--- src/rtl/multicycle_control.sv ---
// -----------------------------------------------------------------------------
// multicycle_control
// Multicycle RV32I control unit. Sequences FETCH/DECODE/EXEC/MEM/WB around a
// ready-handshake memory port and drives the multicycle datapath with the
// same control vector as the single-cycle main decoder, plus PCWrite, IRWrite
// and mem_req.
//
// Optional feature macro: ILLEGAL_TRAP_EN
//   defined   -> opcodes outside the decode table trap from DECODE, illegal=1
//   undefined -> unknown opcodes follow the R-type path, illegal tied 0
//
// Parameters
//   ALUOP_W      ALUOp width (>=3), upper bits zero-extended
//   MEM_TIMEOUT  wait cycles on mem_ready before bus error (0 = no timeout)
//
// Ports
//   CLK, RST_n        clock (rising edge), async active-low reset
//   en                0 freezes state/counter and forces all strobes low
//   opcode            inst[6:0] from memory read data, sampled on FETCH+ready
//   mem_ready         memory completes the current request this cycle
//   mem_req           memory request (FETCH, MEM)
//   IRWrite, PCWrite  instruction-register / PC update strobes
//   Branch, MemRead, MemWrite, RegWrite    strobes
//   MemtoReg, ALUSrc, Jal, Jalr, ALUOp, AuipcLui  registered decode fields
//   state_o           FETCH=0 DECODE=1 EXEC=2 MEM=3 WB=4 TRAP=7
//   bus_err, illegal  sticky error flags
// -----------------------------------------------------------------------------
//  state  | meaning
//  FETCH  | request instruction, capture opcode on mem_ready
//  DECODE | register decode fields from captured opcode
//  EXEC   | branch resolves here; loads/stores go to MEM, rest to WB
//  MEM    | data access, wait for mem_ready
//  WB     | register write-back and PC update
//  TRAP   | bus timeout or illegal opcode; left only through reset
// -----------------------------------------------------------------------------
module multicycle_control #(
    parameter int ALUOP_W     = 3,
    parameter int MEM_TIMEOUT = 16
) (
    input  logic               CLK,
    input  logic               RST_n,
    input  logic               en,
    input  logic [6:0]         opcode,
    input  logic               mem_ready,
    output logic               mem_req,
    output logic               IRWrite,
    output logic               PCWrite,
    output logic               Branch,
    output logic               MemRead,
    output logic               MemWrite,
    output logic               RegWrite,
    output logic               MemtoReg,
    output logic               ALUSrc,
    output logic               Jal,
    output logic               Jalr,
    output logic [ALUOP_W-1:0] ALUOp,
    output logic [1:0]         AuipcLui,
    output logic [2:0]         state_o,
    output logic               bus_err,
    output logic               illegal
);

    localparam int CNT_W = (MEM_TIMEOUT > 1) ? $clog2(MEM_TIMEOUT + 1) : 1;

    localparam logic [6:0] OP_R     = 7'b0110011;
    localparam logic [6:0] OP_I     = 7'b0010011;
    localparam logic [6:0] OP_B     = 7'b1100011;
    localparam logic [6:0] OP_SW    = 7'b0100011;
    localparam logic [6:0] OP_AUIPC = 7'b0010111;
    localparam logic [6:0] OP_LUI   = 7'b0110111;
    localparam logic [6:0] OP_JAL   = 7'b1101111;
    localparam logic [6:0] OP_JALR  = 7'b1100111;
    localparam logic [6:0] OP_LW    = 7'b0000011;

    typedef enum logic [2:0] {
        FETCH  = 3'd0,
        DECODE = 3'd1,
        EXEC   = 3'd2,
        MEM    = 3'd3,
        WB     = 3'd4,
        TRAP   = 3'd7
    } state_t;

    state_t     state, state_nxt;
    logic [6:0] opcode_q;
    logic [CNT_W-1:0] wait_cnt;

    logic       ir_load;
    logic       cnt_inc;
    logic       set_bus_err;
    logic       timeout_hit;

    logic [2:0] dec_aluop;
    logic [1:0] dec_auipclui;
    logic       dec_alusrc, dec_memtoreg, dec_jal, dec_jalr;
    logic       is_b, is_lw, is_sw;

    assign state_o = state;
    assign is_b    = (opcode_q == OP_B);
    assign is_lw   = (opcode_q == OP_LW);
    assign is_sw   = (opcode_q == OP_SW);

    // The limit cycle only traps when mem_ready is low; a late ready still wins.
    assign timeout_hit = (MEM_TIMEOUT > 0) && (wait_cnt == CNT_W'(MEM_TIMEOUT));

    // Decode table; R-type and unknown opcodes share the default row.
    always_comb begin
        dec_aluop    = 3'b000;
        dec_alusrc   = 1'b0;
        dec_memtoreg = 1'b0;
        dec_auipclui = 2'b10;
        dec_jal      = 1'b0;
        dec_jalr     = 1'b0;
        case (opcode_q)
            OP_I:     begin dec_aluop = 3'b001; dec_alusrc = 1'b1; end
            OP_B:     begin dec_aluop = 3'b010; end
            OP_SW:    begin dec_aluop = 3'b011; dec_alusrc = 1'b1; end
            OP_AUIPC: begin dec_aluop = 3'b100; dec_alusrc = 1'b1; dec_auipclui = 2'b00; end
            OP_LUI:   begin dec_aluop = 3'b100; dec_alusrc = 1'b1; dec_auipclui = 2'b01; end
            OP_JAL:   begin dec_aluop = 3'b101; dec_alusrc = 1'b1; dec_jal = 1'b1; end
            OP_JALR:  begin dec_aluop = 3'b101; dec_alusrc = 1'b1; dec_jal = 1'b1; dec_jalr = 1'b1; end
            OP_LW:    begin dec_aluop = 3'b110; dec_alusrc = 1'b1; dec_memtoreg = 1'b1; end
            default:  ;
        endcase
    end

`ifdef ILLEGAL_TRAP_EN
    logic is_legal;
    logic set_illegal;

    assign is_legal = opcode_q inside {OP_R, OP_I, OP_B, OP_SW, OP_AUIPC,
                                       OP_LUI, OP_JAL, OP_JALR, OP_LW};

    always_ff @(posedge CLK or negedge RST_n) begin
        if (!RST_n) begin
            illegal <= 1'b0;
        end else if (en && set_illegal) begin
            illegal <= 1'b1;
        end
    end
`else
    assign illegal = 1'b0;
`endif

    always_ff @(posedge CLK or negedge RST_n) begin
        if (!RST_n) begin
            state <= FETCH;
        end else if (en) begin
            state <= state_nxt;
        end
    end

    always_comb begin
        state_nxt   = state;
        mem_req     = 1'b0;
        IRWrite     = 1'b0;
        PCWrite     = 1'b0;
        Branch      = 1'b0;
        MemRead     = 1'b0;
        MemWrite    = 1'b0;
        RegWrite    = 1'b0;
        ir_load     = 1'b0;
        cnt_inc     = 1'b0;
        set_bus_err = 1'b0;
`ifdef ILLEGAL_TRAP_EN
        set_illegal = 1'b0;
`endif
        if (en) begin
            case (state)
                FETCH: begin
                    mem_req = 1'b1;
                    MemRead = 1'b1;
                    if (mem_ready) begin
                        IRWrite   = 1'b1;
                        ir_load   = 1'b1;
                        state_nxt = DECODE;
                    end else if (timeout_hit) begin
                        set_bus_err = 1'b1;
                        state_nxt   = TRAP;
                    end else begin
                        cnt_inc = 1'b1;
                    end
                end
                DECODE: begin
`ifdef ILLEGAL_TRAP_EN
                    if (!is_legal) begin
                        set_illegal = 1'b1;
                        state_nxt   = TRAP;
                    end else begin
                        state_nxt = EXEC;
                    end
`else
                    state_nxt = EXEC;
`endif
                end
                EXEC: begin
                    if (is_b) begin
                        Branch    = 1'b1;
                        PCWrite   = 1'b1;
                        state_nxt = FETCH;
                    end else if (is_lw || is_sw) begin
                        state_nxt = MEM;
                    end else begin
                        state_nxt = WB;
                    end
                end
                MEM: begin
                    mem_req  = 1'b1;
                    MemRead  = is_lw;
                    MemWrite = is_sw;
                    if (mem_ready) begin
                        if (is_sw) begin
                            PCWrite   = 1'b1;
                            state_nxt = FETCH;
                        end else begin
                            state_nxt = WB;
                        end
                    end else if (timeout_hit) begin
                        set_bus_err = 1'b1;
                        state_nxt   = TRAP;
                    end else begin
                        cnt_inc = 1'b1;
                    end
                end
                WB: begin
                    RegWrite  = 1'b1;
                    PCWrite   = 1'b1;
                    state_nxt = FETCH;
                end
                TRAP:    ;
                default: state_nxt = FETCH;
            endcase
        end
    end

    always_ff @(posedge CLK or negedge RST_n) begin
        if (!RST_n) begin
            opcode_q <= '0;
            wait_cnt <= '0;
            ALUOp    <= '0;
            ALUSrc   <= 1'b0;
            MemtoReg <= 1'b0;
            AuipcLui <= 2'b10;
            Jal      <= 1'b0;
            Jalr     <= 1'b0;
            bus_err  <= 1'b0;
        end else if (en) begin
            if (state_nxt != state) begin
                wait_cnt <= '0;
            end else if (cnt_inc) begin
                wait_cnt <= wait_cnt + CNT_W'(1);
            end
            if (ir_load) begin
                opcode_q <= opcode;
            end
            if (state == DECODE) begin
                ALUOp    <= ALUOP_W'(dec_aluop);
                ALUSrc   <= dec_alusrc;
                MemtoReg <= dec_memtoreg;
                AuipcLui <= dec_auipclui;
                Jal      <= dec_jal;
                Jalr     <= dec_jalr;
            end
            if (set_bus_err) begin
                bus_err <= 1'b1;
            end
        end
    end

endmodule
--- config.mk ---
export PLATFORM = asap7
export DESIGN_NAME = multicycle_control
export DESIGN_NICKNAME = d
export VERILOG_FILES = /design/src/rtl/multicycle_control.sv
export SDC_FILE = /design/constraint.sdc
export NUM_CORES = 1
export LEC_CHECK = 0
export ABC_CLOCK_PERIOD_IN_PS = 230
export BUFFER_PORTS_ARGS = -buffer_cell BUFx4_ASAP7_75t_R
export CAP_MARGIN = 20
export CORE_UTILIZATION = 55
export CORNER = BC
export DETAILED_ROUTE_END_ITERATION = 6
export MAX_ROUTING_LAYER = M5
export PLACE_DENSITY = 0.8
export RECOVER_POWER = 25
export REMOVE_ABC_BUFFERS = 1
export SYNTH_ARGS = -nofsm -noshare
export SYNTH_HDL_FRONTEND = slang
export SYNTH_SLANG_ARGS = --single-unit
--- constraint.sdc ---
# times in ps, capacitances in fF
create_clock -name CLK -period 230 [get_ports CLK]
set_input_delay 23 -clock CLK [delete_from_list [all_inputs] [get_ports CLK]]
set_output_delay 23 -clock CLK [all_outputs]
set_load 5 [all_outputs]
## Word-level counts from Yosys, hierarchy flattened

Cells that the tools add are included.

- Word-level logic and storage cells: 79
- Bits of input ports: 11
- Register bits after elaboration: 25
- Output and inout bits: 21

- Mux-type cells: 42
- Add/sub/neg operators: 1
- Eq/ne operators: 15
- Reduce and logical (&&, ||, !) cells: 11

Operator list:

| operator | count |
|---|---|
| $mux W1 | 28 |
| $eq A7 B7 Y1 const B | 3 |
| $mux W3 | 7 |
| $pmux W3 S6 | 1 |
| $pmux W3 S5 | 1 |
| $eq A7 B5 Y1 const B | 2 |
| $eq A7 B6 Y1 const B | 2 |
| $mux W5 | 2 |
| $reduce_and A2 Y1 | 4 |
| $eq A7 B2 Y1 const B | 1 |
| $reduce_or A7 Y1 | 1 |
| $eq A3 B2 Y1 const B | 2 |
| $eq A3 B3 Y1 const B | 2 |
| $reduce_or A2 Y1 | 3 |
| $add A5 B1 Y5 const B | 1 |
| $eq A5 B5 Y1 const B | 1 |
| $pmux W2 S2 | 1 |
| $eq A3 B1 Y1 const B | 1 |
| $logic_not A3 Y1 | 1 |
| $ne A3 B3 Y1 | 1 |
| $pmux W1 S3 | 1 |
| $pmux W1 S2 | 1 |
| $reduce_bool A2 Y1 | 1 |
| $logic_or A1 B1 Y1 | 1 |

## Longest topological paths before layout

Gate-level depths: netlist of the first run.

- Depth after elaboration: 9
- Depth in mapped cells: 8
- Mapped depth without buffers: 6

## Least setup slack after synthesis of the first run

No wires, ideal clock.

- Kind: reg2reg
- Start point: register opcode_q[5]
- End point: register wait_cnt[0]
- Library setup time: 14.9 ps
- Path slack: 18.6 ps
- Cell stages (with the launch flop): 7
- Data arrival time: 196.5 ps
- Path through: DFFASRHQNx1 INVx1 AND5x1 OA22x2 AO31x2 AND4x2 AND4x2

- Cells in the longest elaborated chain, start to end: 9
- Elaborated cells between the ends (all ways): 14

Ends and longest elaborated chain:

| what | line | source |
|---|---|---|
| from (decl) | 85 | `logic [6:0] opcode_q;` |
| from (signal assigned) | 254 | `opcode_q <= opcode;` |
| $eq A7 B2 Y1 / $eq A7 B6 Y1 (equally long branches) | 100, 101 |  |
| $logic_or A1 B1 Y1 | 201 | `end else if (is_lw \|\| is_sw) begin` |
| $mux W3 | 201 |  |
| $mux W3 | 197 | `if (is_b) begin` |
| $pmux W3 S5 * | 169 | `case (state)` |
| $mux W3 * | 168 | `if (en) begin` |
| $ne A3 B3 Y1 * | 248 | `if (state_nxt != state) begin` |
| $reduce_bool A2 Y1 (no line) | - |  |
| $reduce_and A2 Y1 (no line) | - |  |
| to (signal assigned) | 251 | `wait_cnt <= wait_cnt + CNT_W'(1);` |
| to (decl) | 86 | `logic [CNT_W-1:0] wait_cnt;` |

Every way passes the cells marked *; elsewhere a longest branch is shown, timed or not.
A chain may end at the register's enable or synchronous reset.

## Worst setup path in the final report of the first run

- Start point: register opcode_q[1]
- End point: output port PCWrite

- Cells in the longest elaborated chain, start to end: 5
- Elaborated cells between the ends (all ways): 7

Ends and longest elaborated chain:

| what | line | source |
|---|---|---|
| $eq A7 B6 Y1 | 101 | `assign is_sw = (opcode_q == OP_SW);` |
| $mux W1 | 212 | `if (is_sw) begin` |
| $mux W1 | 211 | `if (mem_ready) begin` |
| $pmux W1 S3 * | 169 |  |
| $mux W1 * | 168 |  |
| to (decl) | 47 | `output logic PCWrite,` |

Marked as above.

==> impl_metrics.env, run 1 <==
export IMPL_timing_max_slew_rel_slack_pct=81.3
export IMPL_hold_worst_slack_ps=1.05
export IMPL_setup_worst_path_end_class="primary output"
export IMPL_post_synth_top_area_fraction_pct=40.6
export IMPL_share_comb_of_total_power_pct=58.7
export IMPL_detail_route_iter0_violations=66
export IMPL_yosysUniqueCellTypes=33
export IMPL_antenna_violating_nets_post_route=0
export IMPL_cellInternalPower_mw=0.444
export IMPL_routedLengthm2_um=184
export IMPL_post_synth_top_count_cell="DFFASRHQNx1_ASAP7_75t_R"
export IMPL_cap_viol_max_count=0
export IMPL_min_delay_path_class="primary input to asynchronous set/reset pin"
export IMPL_period_needed_ps=226
export IMPL_floorplan_die_area_um2=72.5
export IMPL_worstSetupPathType="flop to primary output"
export IMPL_ys_seq_elements=25
export IMPL_initial_core_util_pct=58.0
export IMPL_area_of_the_multi_input_gates_um2=11.6
export IMPL_clock_network_fraction_of_design_power_pct=10.1
export IMPL_cts_root_buffer="BUFx2_ASAP7_75t_R"
export IMPL_share_of_cells_above_drive_strength_1_pct=40.7
export IMPL_placed_area_um2=28.5
export IMPL_numCtsBuffers=3
export IMPL_part_of_the_yosys_area_used_for_sequential_elements_pct=40.6
export IMPL_total_switching_power_mw=0.330
export IMPL_worst_endpoint_arrival_ps=203
export IMPL_syn_area_per_cell_um2=0.134
export IMPL_peak_supply_drop_uv=6310
export IMPL_overflow=0
export IMPL_worst_setup_hold_path_clk_slew_ps=36
export IMPL_avgRoutedWirePerCell_um=1.73
export IMPL_drtPass1Iterations=2
export IMPL_sw_frac_of_total_pct=42.6
export IMPL_post_synth_most_frequent_cells="DFFASRHQNx1_ASAP7_75t_R (25), INVx1_ASAP7_75t_R (22), AO21x1_ASAP7_75t_R (14)"
export IMPL_clock_sinks=25
export IMPL_outcome="complete, no violations"
export IMPL_dpl_cell_count=272
export IMPL_pin_count=32
export IMPL_antenna_cells_inserted=0
export IMPL_horizontal_die_dimension_um=8.51
export IMPL_total_global_routing_track_utilization_pct=11.6
export IMPL_grt_pass1_wl_um=804
export IMPL_ys_async_sr_fraction_pct=100
export IMPL_leakage_nw=16.8
export IMPL_dr_wl_m3_um=263
export IMPL_postLayoutCellArea_um2=31.0
export IMPL_cp_data_required_time_ps=207
export IMPL_port_buffers=30
export IMPL_maxClockFrequency_mhz=4420
export IMPL_route_detailed_drc=0
export IMPL_clkLatencyLatePin_ps=39
export IMPL_detailroute_via_count=1962
export IMPL_wl_m4_um=51
export IMPL_flow_area_growth_from_synthesis_pct=33.1
export IMPL_place_detailed_hpwl_um=354
export IMPL_layout_filler_cells=182
export IMPL_postSynth_topFlopCell="DFFASRHQNx1_ASAP7_75t_R"
export IMPL_post_synth_main_area_contributors="DFFASRHQNx1_ASAP7_75t_R (41%), AO21x1_ASAP7_75t_R (5.3%), AND3x1_ASAP7_75t_R (4.9%), INVx1_ASAP7_75t_R (4.1%), NAND2x1_ASAP7_75t_R (3.8%)"
export IMPL_globalplace_congestion=0.580
export IMPL_floorplan_core_area_um2=40.2
export IMPL_slew_at_the_pin_closest_to_its_max_slew_limit_ps=59.9
export IMPL_total_power_of_the_final_layout_mw=0.774
export IMPL_critPathMaxFanout=4
export IMPL_setup_slack_ps=3.54
export IMPL_timing_clock_skew_ps=4.27
export IMPL_vias_per_cell=6.56
export IMPL_finalSetupViolations=0
export IMPL_row_count=23
export IMPL_finalNonFillerCells=299
export IMPL_final_net_count=265
export IMPL_slew_viol_final=0
export IMPL_power_density_cell_area_nw_per_um2=24900
export IMPL_htree_levels=1
export IMPL_ys_warnings_count=1
export IMPL_seq_power_share_pct=31.2
export IMPL_die_height_um=8.51
export IMPL_cp_start_kind="flop"
export IMPL_grt_start_max_net_pins=20
export IMPL_cts_root_to_sink_buffers=2
export IMPL_tritoncts="built"
export IMPL_drt_wl_total_um=518
export IMPL_hold_violations=0
export IMPL_place_ws_ps=16.8
export IMPL_syn_inst=174
export IMPL_post_synthesis_instance_area_um2=23.3
export IMPL_fin_crit_sh_pct=98.5
export IMPL_grt_pass1_vias=1773
export IMPL_area_used_by_sequential_logic_in_the_layout_um2=9.48
export IMPL_yosysTopAreaCell="DFFASRHQNx1_ASAP7_75t_R"
==> critical path: stages, from the launching register on <==
cell	delay [ps]
DFFASRHQNx1_ASAP7_75t_R	51
NOR2x1_ASAP7_75t_R	17
AND2x2_ASAP7_75t_R	21
AND5x2_ASAP7_75t_R	30
OR2x2_ASAP7_75t_R	16
AO21x1_ASAP7_75t_R	14
BUFx6f_ASAP7_75t_R	15
==> layer usage <==
metal	vias up	share of wire (%)	GRT usage, %
M6	0	0	-
M3	163	51	19.2
M5	0	3.5	2.19
M4	23	9.8	2.26
M1	724	-	-
M7	-	0	-
M2	1052	36	19.4
==> path summary, 6_finish.rpt <==
check / start / end / slack [ps] / cells after the start
setup / recovery: opcode_q[1] / PCWrite / 4 / 6
hold / removal: RST_n / wait_cnt[4] / 1 / 3
setup reg to reg: state_o[1] / wait_cnt[2] / 9 / 8
hold reg to reg: bus_err / bus_err / 38 / 1
max in group asynchronous: RST_n / ALUOp[2] / 179 / 4
min in group CLK: opcode[6] / opcode_q[6] / 9 / 3
==> power groups by stage <==
stage	clock network [mW]	registers (mW)	logic [mW]
3_5_place_dp	0	0.265	0.362
4_1_cts	0.0791	0.240	0.432
2_1_floorplan	0	0.277	0.245
5_1_grt	0.0829	0.244	0.467
3_3_place_gp	0	0.263	0.359
6_report	0.0785	0.241	0.454
==> flip-flops by register name (all words and copies together), names as in the netlist, 2 cells and up <==
signal / count
ALUOp: 3
AuipcLui: 2
opcode_q: 7
state_o: 3
wait_cnt: 5
==> layout by cell type, fill, tap and decap left out <==
| cell | count |
|---|---|
| BUFx4_ASAP7_75t_R | 29 |
| DFFASRHQNx1_ASAP7_75t_R | 25 |
| TIEHIx1_ASAP7_75t_R | 25 |
| BUFx3_ASAP7_75t_R | 25 |
| INVx1_ASAP7_75t_R | 21 |
| AO21x1_ASAP7_75t_R | 14 |
| AND3x1_ASAP7_75t_R | 13 |
| BUFx2_ASAP7_75t_R | 13 |
| NAND2x1_ASAP7_75t_R | 10 |
| NOR2x1_ASAP7_75t_R | 9 |
| OAI21x1_ASAP7_75t_R | 7 |
| AND2x2_ASAP7_75t_R | 6 |
| OR3x1_ASAP7_75t_R | 6 |
| OA21x2_ASAP7_75t_R | 5 |
| OR4x1_ASAP7_75t_R | 5 |
| XNOR2x2_ASAP7_75t_R | 3 |
| AND5x1_ASAP7_75t_R | 3 |
| OR2x2_ASAP7_75t_R | 3 |
| OA22x2_ASAP7_75t_R | 3 |
| OAI22x1_ASAP7_75t_R | 3 |
| OA211x2_ASAP7_75t_R | 3 |
| AND4x2_ASAP7_75t_R | 3 |
| INVx3_ASAP7_75t_R | 2 |
| AND4x1_ASAP7_75t_R | 2 |
| OR5x1_ASAP7_75t_R | 2 |
| AOI21x1_ASAP7_75t_R | 2 |
| INVx2_ASAP7_75t_R | 1 |
| AND2x4_ASAP7_75t_R | 1 |
| AND5x2_ASAP7_75t_R | 1 |
| NAND3x1_ASAP7_75t_R | 1 |
| AO221x1_ASAP7_75t_R | 1 |
| XOR2x2_ASAP7_75t_R | 1 |
| AO211x2_ASAP7_75t_R | 1 |
| AO31x2_ASAP7_75t_R | 1 |
| TIELOx1_ASAP7_75t_R | 1 |
| INVx5_ASAP7_75t_R | 1 |
| BUFx6f_ASAP7_75t_R | 1 |
==> layout make-up <==
class                   count  area share [%]
repair buffers             65            19.4
tie cells                  26            3.66
well taps                  46            4.32
clock inverters             1           0.329
clock buffers               3           0.705
inverters                  24            3.62
multi-input cells         109            37.4
flip-flops and latches     25            30.5
==> stage by stage <==
step	utilization [%]	setup TNS (ps)
after floorplan	-	-4.78
after global placement	70.9	0
after detailed placement	70.9	0
after CTS	75.8	0
after global routing	77.1	-0.662
final	77.1	0
==> cells by family (layout without fill, tap and decap cells) <==
family                 Yosys count  in the layout  share of synthesized area (%)
AO/OA/AOI/OAI                   40             40                           19.8
XOR/XNOR                         4              4                           2.75
buffers and inverters           38             93                           10.2
flip-flops                      25             25                           40.6
other                            2             26                          0.375
AND/OR/NAND/NOR                 65             65                           26.3
==> timing repair <==
item,CTS,global route
setup buffers,10,3
hold buffers,10,0
gates resized for setup,2,4
endpoints found under the setup margin,1,1
pin swaps,0,2
hold endpoints to repair,32,0
(Power assumes the default switching activity.)
==> inputs of run 2 (changes only) <==
--- a/config.mk
+++ b/config.mk
@@ -5,9 +5,10 @@
 export SDC_FILE = /design/constraint.sdc
 export NUM_CORES = 1
 export LEC_CHECK = 0
-export ABC_CLOCK_PERIOD_IN_PS = 230
+export ABC_CLOCK_PERIOD_IN_PS = 250
 export BUFFER_PORTS_ARGS = -buffer_cell BUFx4_ASAP7_75t_R
 export CAP_MARGIN = 20
+export CORE_MARGIN = 1
 export CORE_UTILIZATION = 55
 export CORNER = BC
 export DETAILED_ROUTE_END_ITERATION = 6
==> constraint.sdc (replaced) <==
# times in ps, capacitances in fF
create_clock -name CLK -period 250 [get_ports CLK]
set_input_delay 25 -clock CLK [delete_from_list [all_inputs] [get_ports CLK]]
set_output_delay 25 -clock CLK [all_outputs]
set_load 5 [all_outputs]
==> run 2 against run 1 <==
Effect of this change:
- core utilization decreased by 3.9 points
- sequential power decreased by 3%
- combinational power decreased by 21%
- largest power group unchanged
- first-iteration DRC count decreased by 12%
- clock skew increased by 1.4 ps
- flip-flop and latch count unchanged
- sequential share of layout area increased by 1.6 points
- cell area decreased by 5.0%
==> impl_metrics.env, run 2 (same netlist as run 1, synthesis figures left out) <==
export IMPL_outcome="complete, no violations"
export IMPL_post_cts_resized=0
export IMPL_layout_filler_cells=198
export IMPL_vias_per_cell=6.27
export IMPL_fin_crit_sh_pct=96.0
export IMPL_slew_viol_final=0
export IMPL_htree_levels=1
export IMPL_row_count=23
export IMPL_place_detailed_hpwl_um=358
export IMPL_floorplan_core_area_um2=40.2
export IMPL_tritoncts="built"
export IMPL_grt_setup_unrepaired="false"
export IMPL_period_needed_ps=240
export IMPL_final_net_count=251
export IMPL_timing_max_slew_rel_slack_pct=81.5
export IMPL_top_register="opcode_q"
export IMPL_cts_root_to_sink_buffers=2
export IMPL_floorplan_die_area_um2=72.5
export IMPL_die_height_um=8.51
export IMPL_area_used_by_sequential_logic_in_the_layout_um2=9.48
export IMPL_critPathMaxFanout=4
export IMPL_numCtsBuffers=3
export IMPL_timing_critical_path_slowest_cell_delay_ps=57
export IMPL_cts_root_buffer="BUFx2_ASAP7_75t_R"
export IMPL_clock_sinks=25
export IMPL_maxClockFrequency_mhz=4170
export IMPL_globalplace_congestion=0.572
export IMPL_detail_route_iter0_violations=58
export IMPL_cap_viol_max_count=0
export IMPL_horizontal_die_dimension_um=8.51
export IMPL_largest_reg_flops=7
export IMPL_pin_count=32
export IMPL_leakage_nw=15.3
export IMPL_drt_wl_total_um=465
export IMPL_place_ws_ps=22.1
export IMPL_most_common_cell_after_layout_fill_and_taps_aside="BUFx4_ASAP7_75t_R"
export IMPL_setup_slack_ps=9.93
export IMPL_grt_start_max_net_pins=18
export IMPL_avgRoutedWirePerCell_um=1.63
export IMPL_antenna_violating_nets_post_route=0
export IMPL_route_detailed_drc=0
export IMPL_most_common_layout_cells="BUFx4_ASAP7_75t_R (29), DFFASRHQNx1_ASAP7_75t_R (25), TIEHIx1_ASAP7_75t_R (25), INVx1_ASAP7_75t_R (22)"
export IMPL_hold_violations=0
export IMPL_wl_m4_um=42
export IMPL_grt_pass1_vias=1708
export IMPL_highest_layer="M5"
export IMPL_finalSetupViolations=0
export IMPL_fin_setup_tns_ps=0
export IMPL_initial_core_util_pct=58.0
export IMPL_detailroute_via_count=1788
export IMPL_critPathSlowestCell="DFFASRHQNx1_ASAP7_75t_R"
export IMPL_power_density_cell_area_nw_per_um2=22500
export IMPL_total_global_routing_track_utilization_pct=11.0
export IMPL_peak_supply_drop_uv=5650
export IMPL_timing_clock_skew_ps=5.63
export IMPL_slew_at_the_pin_closest_to_its_max_slew_limit_ps=59.3
export IMPL_setup_worst_path_end_class="primary output"
export IMPL_drtPass1Iterations=3
export IMPL_antenna_cells_inserted=0
export IMPL_routedLengthm2_um=164
export IMPL_share_of_cells_above_drive_strength_1_pct=36.4
export IMPL_cp_data_required_time_ps=225
export IMPL_flow_area_growth_from_synthesis_pct=26.4
export IMPL_crit_path_cell_trace="NOR2x1 -> AND2x2 -> AND5x1 -> OR2x2 -> AO21x1 -> BUFx4"
export IMPL_largest_registers="opcode_q x7, wait_cnt x5"
export IMPL_area_of_the_multi_input_gates_um2=11.4
export IMPL_grt_pass1_wl_um=770
export IMPL_clkLatencyLatePin_ps=39
export IMPL_overflow=0
export IMPL_worstSetupPathType="flop to primary output"
export IMPL_min_delay_path_class="primary input to asynchronous set/reset pin"
export IMPL_cp_start_kind="flop"
export IMPL_dr_wl_m3_um=235
export IMPL_worst_setup_hold_path_clk_slew_ps=37
export IMPL_worst_endpoint_arrival_ps=215
export IMPL_port_buffers=30
## run 2: report_power, final
group	internal (mW)	total, mW	switching, mW
clock	0.0203	0.0714	0.0512
sequential	0.189	0.234	0.0451
combinational	0.168	0.357	0.189
total	0.377	0.663	0.285
## run 2: final timing paths
check | startpoint | end | slack [ps] | cells past startpoint
max | opcode_q[1] | PCWrite | 10 | 6
min | RST_n | ALUOp[2] | 9 | 3
max reg2reg | wait_cnt[1] | wait_cnt[0] | 15 | 6
min reg2reg | bus_err | bus_err | 38 | 1
max in group asynchronous | RST_n | opcode_q[5] | 194 | 4
min in group CLK | opcode[1] | opcode_q[1] | 11 | 3
## run 2: cell type report
cell class | count | area share [%]
Timing Repair Buffer | 51 | 16.0
Tie cell | 26 | 3.86
Tap cell | 46 | 4.55
Clock inverter | 1 | 0.346
Clock buffer | 3 | 0.742
Sequential cell | 25 | 32.1
Multi-Input combinational cell | 109 | 38.6
Inverter | 24 | 3.71
## run 2: through the flow
| step | power [mW] | hold slack (ps) | utilization (%) | cell area, um2 | std cells |
|---|---|---|---|---|---|
| after CTS | 0.646 | 0.0329 | 72.1 | 29.0 | 279 |
| final | 0.663 | 8.58 | 73.3 | 29.5 | 285 |
| after detailed placement | 0.573 | 33.6 | 69.6 | 28.0 | 266 |
| after global routing | 0.684 | 9.80 | 73.3 | 29.5 | 285 |
| after floorplan | 0.480 | -0.792 | - | 23.1 | 184 |
| after global placement | 0.567 | 33.7 | 69.6 | 28.0 | 266 |
## run 2: critical path, delay by kind of cell (launching register included)
family | cells | cell delay (ps)
AOI/OAI and AO/OA | 1 | 10
buffers and inverters | 1 | 21
DFF | 1 | 57
and+or+nand+nor | 4 | 87
## run 2: metal layers
| metal | global-route usage, % | vias up |
|---|---|---|
| M4 | 1.79 | 22 |
| M3 | 18.4 | 106 |
| M7 | - | - |
| M1 | - | 696 |
| M6 | - | 0 |
| M2 | 18.3 | 964 |
| M5 | 2.50 | 0 |
## run 2: timing repair
| action | CTS | global route |
|---|---|---|
| endpoints found under the hold margin | 30 | 2 |
| setup buffers | 1 | 4 |
| hold buffers | 8 | 2 |
| setup endpoints to repair | 1 | 1 |
==> inputs of run 3 (changes only) <==
--- a/config.mk
+++ b/config.mk
@@ -5,6 +5,7 @@
 export SDC_FILE = /design/constraint.sdc
 export NUM_CORES = 1
 export LEC_CHECK = 0
+export ABC_AREA = 1
 export ABC_CLOCK_PERIOD_IN_PS = 250
 export BUFFER_PORTS_ARGS = -buffer_cell BUFx4_ASAP7_75t_R
 export CAP_MARGIN = 20
@@ -13,7 +14,7 @@
 export CORNER = BC
 export DETAILED_ROUTE_END_ITERATION = 6
 export MAX_ROUTING_LAYER = M5
-export PLACE_DENSITY = 0.8
+export PLACE_DENSITY = 0.79
 export RECOVER_POWER = 25
 export REMOVE_ABC_BUFFERS = 1
 export SYNTH_ARGS = -nofsm -noshare
==> run 3 against run 2 <==
Effect of this change:
- combinational power is 44% higher
- fmax fell by 0.52%
- non-clock buffer count is 1 higher
- clock power is 0.7% lower
- sequential power shrank 3%
- cell area increased by 6.5%
==> impl_metrics.env, run 3 <==
export IMPL_timing_critical_path_slowest_cell_delay_ps=56
export IMPL_worst_setup_hold_path_clk_slew_ps=35
export IMPL_route_detailed_drc=0
export IMPL_cap_viol_max_count=0
export IMPL_ys_warnings_count=1
export IMPL_maxClockFrequency_mhz=4140
export IMPL_vias_per_cell=5.76
export IMPL_wl_m4_um=35
export IMPL_grt_pass1_wl_um=747
export IMPL_overflow=0
export IMPL_clkLatencyLatePin_ps=39
export IMPL_worstSetupPathType="flop to primary output"
export IMPL_syn_inst=189
export IMPL_peak_supply_drop_uv=5010
export IMPL_row_count=24
export IMPL_final_net_count=271
export IMPL_crit_path_cell_trace="NAND2x1 -> NOR2x1 -> NAND2x1 -> INVx1 -> AND3x1 -> OR3x1 -> BUFx4"
export IMPL_top_register="opcode_q"
export IMPL_fin_util_pct=72.4
export IMPL_avgRoutedWirePerCell_um=1.39
export IMPL_floorplan_core_area_um2=43.4
export IMPL_cts_root_buffer="BUFx2_ASAP7_75t_R"
export IMPL_total_power_of_the_final_layout_mw=0.811
export IMPL_postSynth_topFlopCell="DFFASRHQNx1_ASAP7_75t_R"
export IMPL_setup_worst_path_end_class="primary output"
export IMPL_clock_network_fraction_of_design_power_pct=8.7
export IMPL_seq_power_share_pct=28.1
export IMPL_post_synth_main_area_contributors="DFFASRHQNx1_ASAP7_75t_R (38%), NOR2x1_ASAP7_75t_R (7.7%), OAI21x1_ASAP7_75t_R (5.6%), INVx1_ASAP7_75t_R (5.3%), AO21x1_ASAP7_75t_R (4.6%)"
export IMPL_period_needed_ps=241
export IMPL_worst_endpoint_arrival_ps=216
export IMPL_cts_root_to_sink_buffers=2
export IMPL_post_cts_resized=0
export IMPL_port_buffers=30
export IMPL_fin_crit_sh_pct=96.5
export IMPL_post_synth_most_frequent_cells="INVx1_ASAP7_75t_R (30), DFFASRHQNx1_ASAP7_75t_R (25), NOR2x1_ASAP7_75t_R (22)"
export IMPL_reg2regPathDepth=9
export IMPL_dr_wl_m3_um=203
export IMPL_detail_route_iter0_violations=34
export IMPL_cpMostUsedCell="NAND2x1_ASAP7_75t_R"
export IMPL_hold_path_end="state_o[2]"
export IMPL_largest_registers="opcode_q x7, wait_cnt x5"
export IMPL_syn_area_per_cell_um2=0.132
export IMPL_yosysUniqueCellTypes=33
export IMPL_tritoncts="built"
export IMPL_total_global_routing_track_utilization_pct=9.80
export IMPL_r2r_end="wait_cnt[3]"
export IMPL_min_delay_path_class="primary input to flop"
export IMPL_globalplace_congestion=0.553
export IMPL_pin_count=32
export IMPL_total_switching_power_mw=0.392
export IMPL_grt_start_max_net_pins=26
export IMPL_hold_violations=0
export IMPL_share_of_cells_above_drive_strength_1_pct=32.0
export IMPL_horizontal_die_dimension_um=8.73
export IMPL_leakage_nw=16.6
export IMPL_outcome="complete, no violations"
export IMPL_timing_clock_skew_ps=4.55
export IMPL_post_synthesis_instance_area_um2=24.9
export IMPL_power_density_cell_area_nw_per_um2=25800
export IMPL_initial_core_util_pct=57.4
export IMPL_ys_async_sr_fraction_pct=100
export IMPL_drtPass1Iterations=3
export IMPL_most_common_cell_after_layout_fill_and_taps_aside="INVx1_ASAP7_75t_R"
export IMPL_drt_wl_total_um=426
export IMPL_slew_viol_final=0
export IMPL_dpl_cell_count=283
export IMPL_slew_at_the_pin_closest_to_its_max_slew_limit_ps=84.9
export IMPL_finalSetupViolations=0
export IMPL_floorplan_die_area_um2=76.2
export IMPL_cp_data_required_time_ps=225
export IMPL_post_synth_top_area_fraction_pct=38.0
export IMPL_timing_max_slew_rel_slack_pct=73.5
export IMPL_most_common_layout_cells="INVx1_ASAP7_75t_R (30), BUFx4_ASAP7_75t_R (29), DFFASRHQNx1_ASAP7_75t_R (25), TIEHIx1_ASAP7_75t_R (25), NOR2x1_ASAP7_75t_R (22)"
export IMPL_timing_rr_start="state_o[0]"
export IMPL_critPathSlowestCell="DFFASRHQNx1_ASAP7_75t_R"
export IMPL_hold_worst_slack_ps=10.2
export IMPL_min_from="en"
export IMPL_part_of_the_yosys_area_used_for_sequential_elements_pct=38.0
export IMPL_yosysTopAreaCell="DFFASRHQNx1_ASAP7_75t_R"
export IMPL_antenna_violating_nets_post_route=0
export IMPL_ff2ff_setup_slack_ps=33
export IMPL_critPathMaxFanout=4
export IMPL_place_detailed_hpwl_um=330
export IMPL_clock_sinks=25
export IMPL_ys_seq_elements=25
export IMPL_die_height_um=8.73
export IMPL_routedLengthm2_um=167
export IMPL_finalNonFillerCells=307
export IMPL_numCtsBuffers=3
export IMPL_grt_pass1_vias=1714
export IMPL_sw_frac_of_total_pct=48.3
export IMPL_hold_path_depth=3
export IMPL_antenna_cells_inserted=0
export IMPL_htree_levels=1
export IMPL_flow_area_growth_from_synthesis_pct=26.0
export IMPL_largest_reg_flops=7
export IMPL_detailroute_via_count=1767
export IMPL_cp_start_kind="flop"
export IMPL_share_comb_of_total_power_pct=63.2
export IMPL_fin_setup_tns_ps=0
export IMPL_post_synth_top_count_cell="INVx1_ASAP7_75t_R"
export IMPL_cellInternalPower_mw=0.420
[run 3: cell types whose count changed after synthesis, moves of 4 or more]
| cell | previous run | this run |
|---|---|---|
| INVx1_ASAP7_75t_R | 22 | 30 |
| OR3x1_ASAP7_75t_R | 6 | 1 |
| NAND3x1_ASAP7_75t_R | 1 | 5 |
| OAI21x1_ASAP7_75t_R | 7 | 12 |
| BUFx2_ASAP7_75t_R | 8 | 1 |
| AND3x1_ASAP7_75t_R | 13 | 7 |
| AND5x1_ASAP7_75t_R | 4 | 0 |
| AOI21x1_ASAP7_75t_R | 2 | 9 |
| NOR2x1_ASAP7_75t_R | 9 | 22 |
[run 3: cell type report]
class	count	area, um2
well taps	48	1.40
multi-input cells	116	12.5
inverters	36	1.75
clock buffers	3	0.219
clock inverters	1	0.102
fillers	237	12.0
tie cells	26	1.14
repair buffers	52	4.81
flip-flops and latches	25	9.48
[run 3: metal layers]
layer	share of wire [%]	vias to the layer above	global-route usage, %
M3	48	88	14.4
M5	4.5	0	3.31
M1	-	708	-
M2	39	947	17.4
M6	0	0	-
M7	0	-	-
M4	8.2	24	1.72
[run 3: power by group through the flow]
stage | registers (mW) | clock network, mW | logic (mW)
after floorplan | 0.252 | 0 | 0.358
after global placement | 0.258 | 0 | 0.442
after detailed placement | 0.259 | 0 | 0.443
after CTS | 0.232 | 0.0721 | 0.494
after global routing | 0.231 | 0.0766 | 0.535
final | 0.228 | 0.0709 | 0.513
[run 3: how the worst max path moves through the flow]
stage / startpoint / end / cells after the start / slack, ps
detailed placement: state_o[2] / wait_cnt[0] / 9 / 35
CTS: opcode_q[3] / PCWrite / 7 / 5
floorplan: state_o[2] / wait_cnt[0] / 9 / 39
global route: opcode_q[3] / PCWrite / 7 / -0.5
global placement: state_o[1] / wait_cnt[0] / 7 / 38
finish: opcode_q[3] / PCWrite / 7 / 9
[run 3: through the flow]
stage	worst slack, ps	cell area, um2
final	8.66	31.4
after global routing	-0.501	31.4
after CTS	5.04	31.1
after detailed placement	35.2	29.5
after global placement	38.0	29.5
after floorplan	39.3	24.9
[run 3: what timing repair did]
| item | CTS | global route |
|---|---|---|
| hold buffers | 10 | 0 |
| endpoints found under the setup margin | 2 | 1 |
| setup buffers | 6 | 4 |
| pin swaps | 0 | 2 |
| endpoints found under the hold margin | 32 | 0 |
[run 3: cells by family after synthesis]
| group | Yosys count | share of synthesized area, % |
|---|---|---|
| and+or+nand+nor | 70 | 29.4 |
| buffers and inverters | 46 | 11.4 |
| AOI/OAI and AO/OA | 41 | 17.6 |
| DFF | 25 | 38.0 |
| xor gates and xnor gates | 5 | 3.22 |
| other | 2 | 0.351 |
[run 3: critical path: cells and delay by family, from the launching register on]
kind / cells / cell delay [ps]
flip-flops: 1 / 56
buffers and inverters: 2 / 32
AND/OR/NAND/NOR: 5 / 88
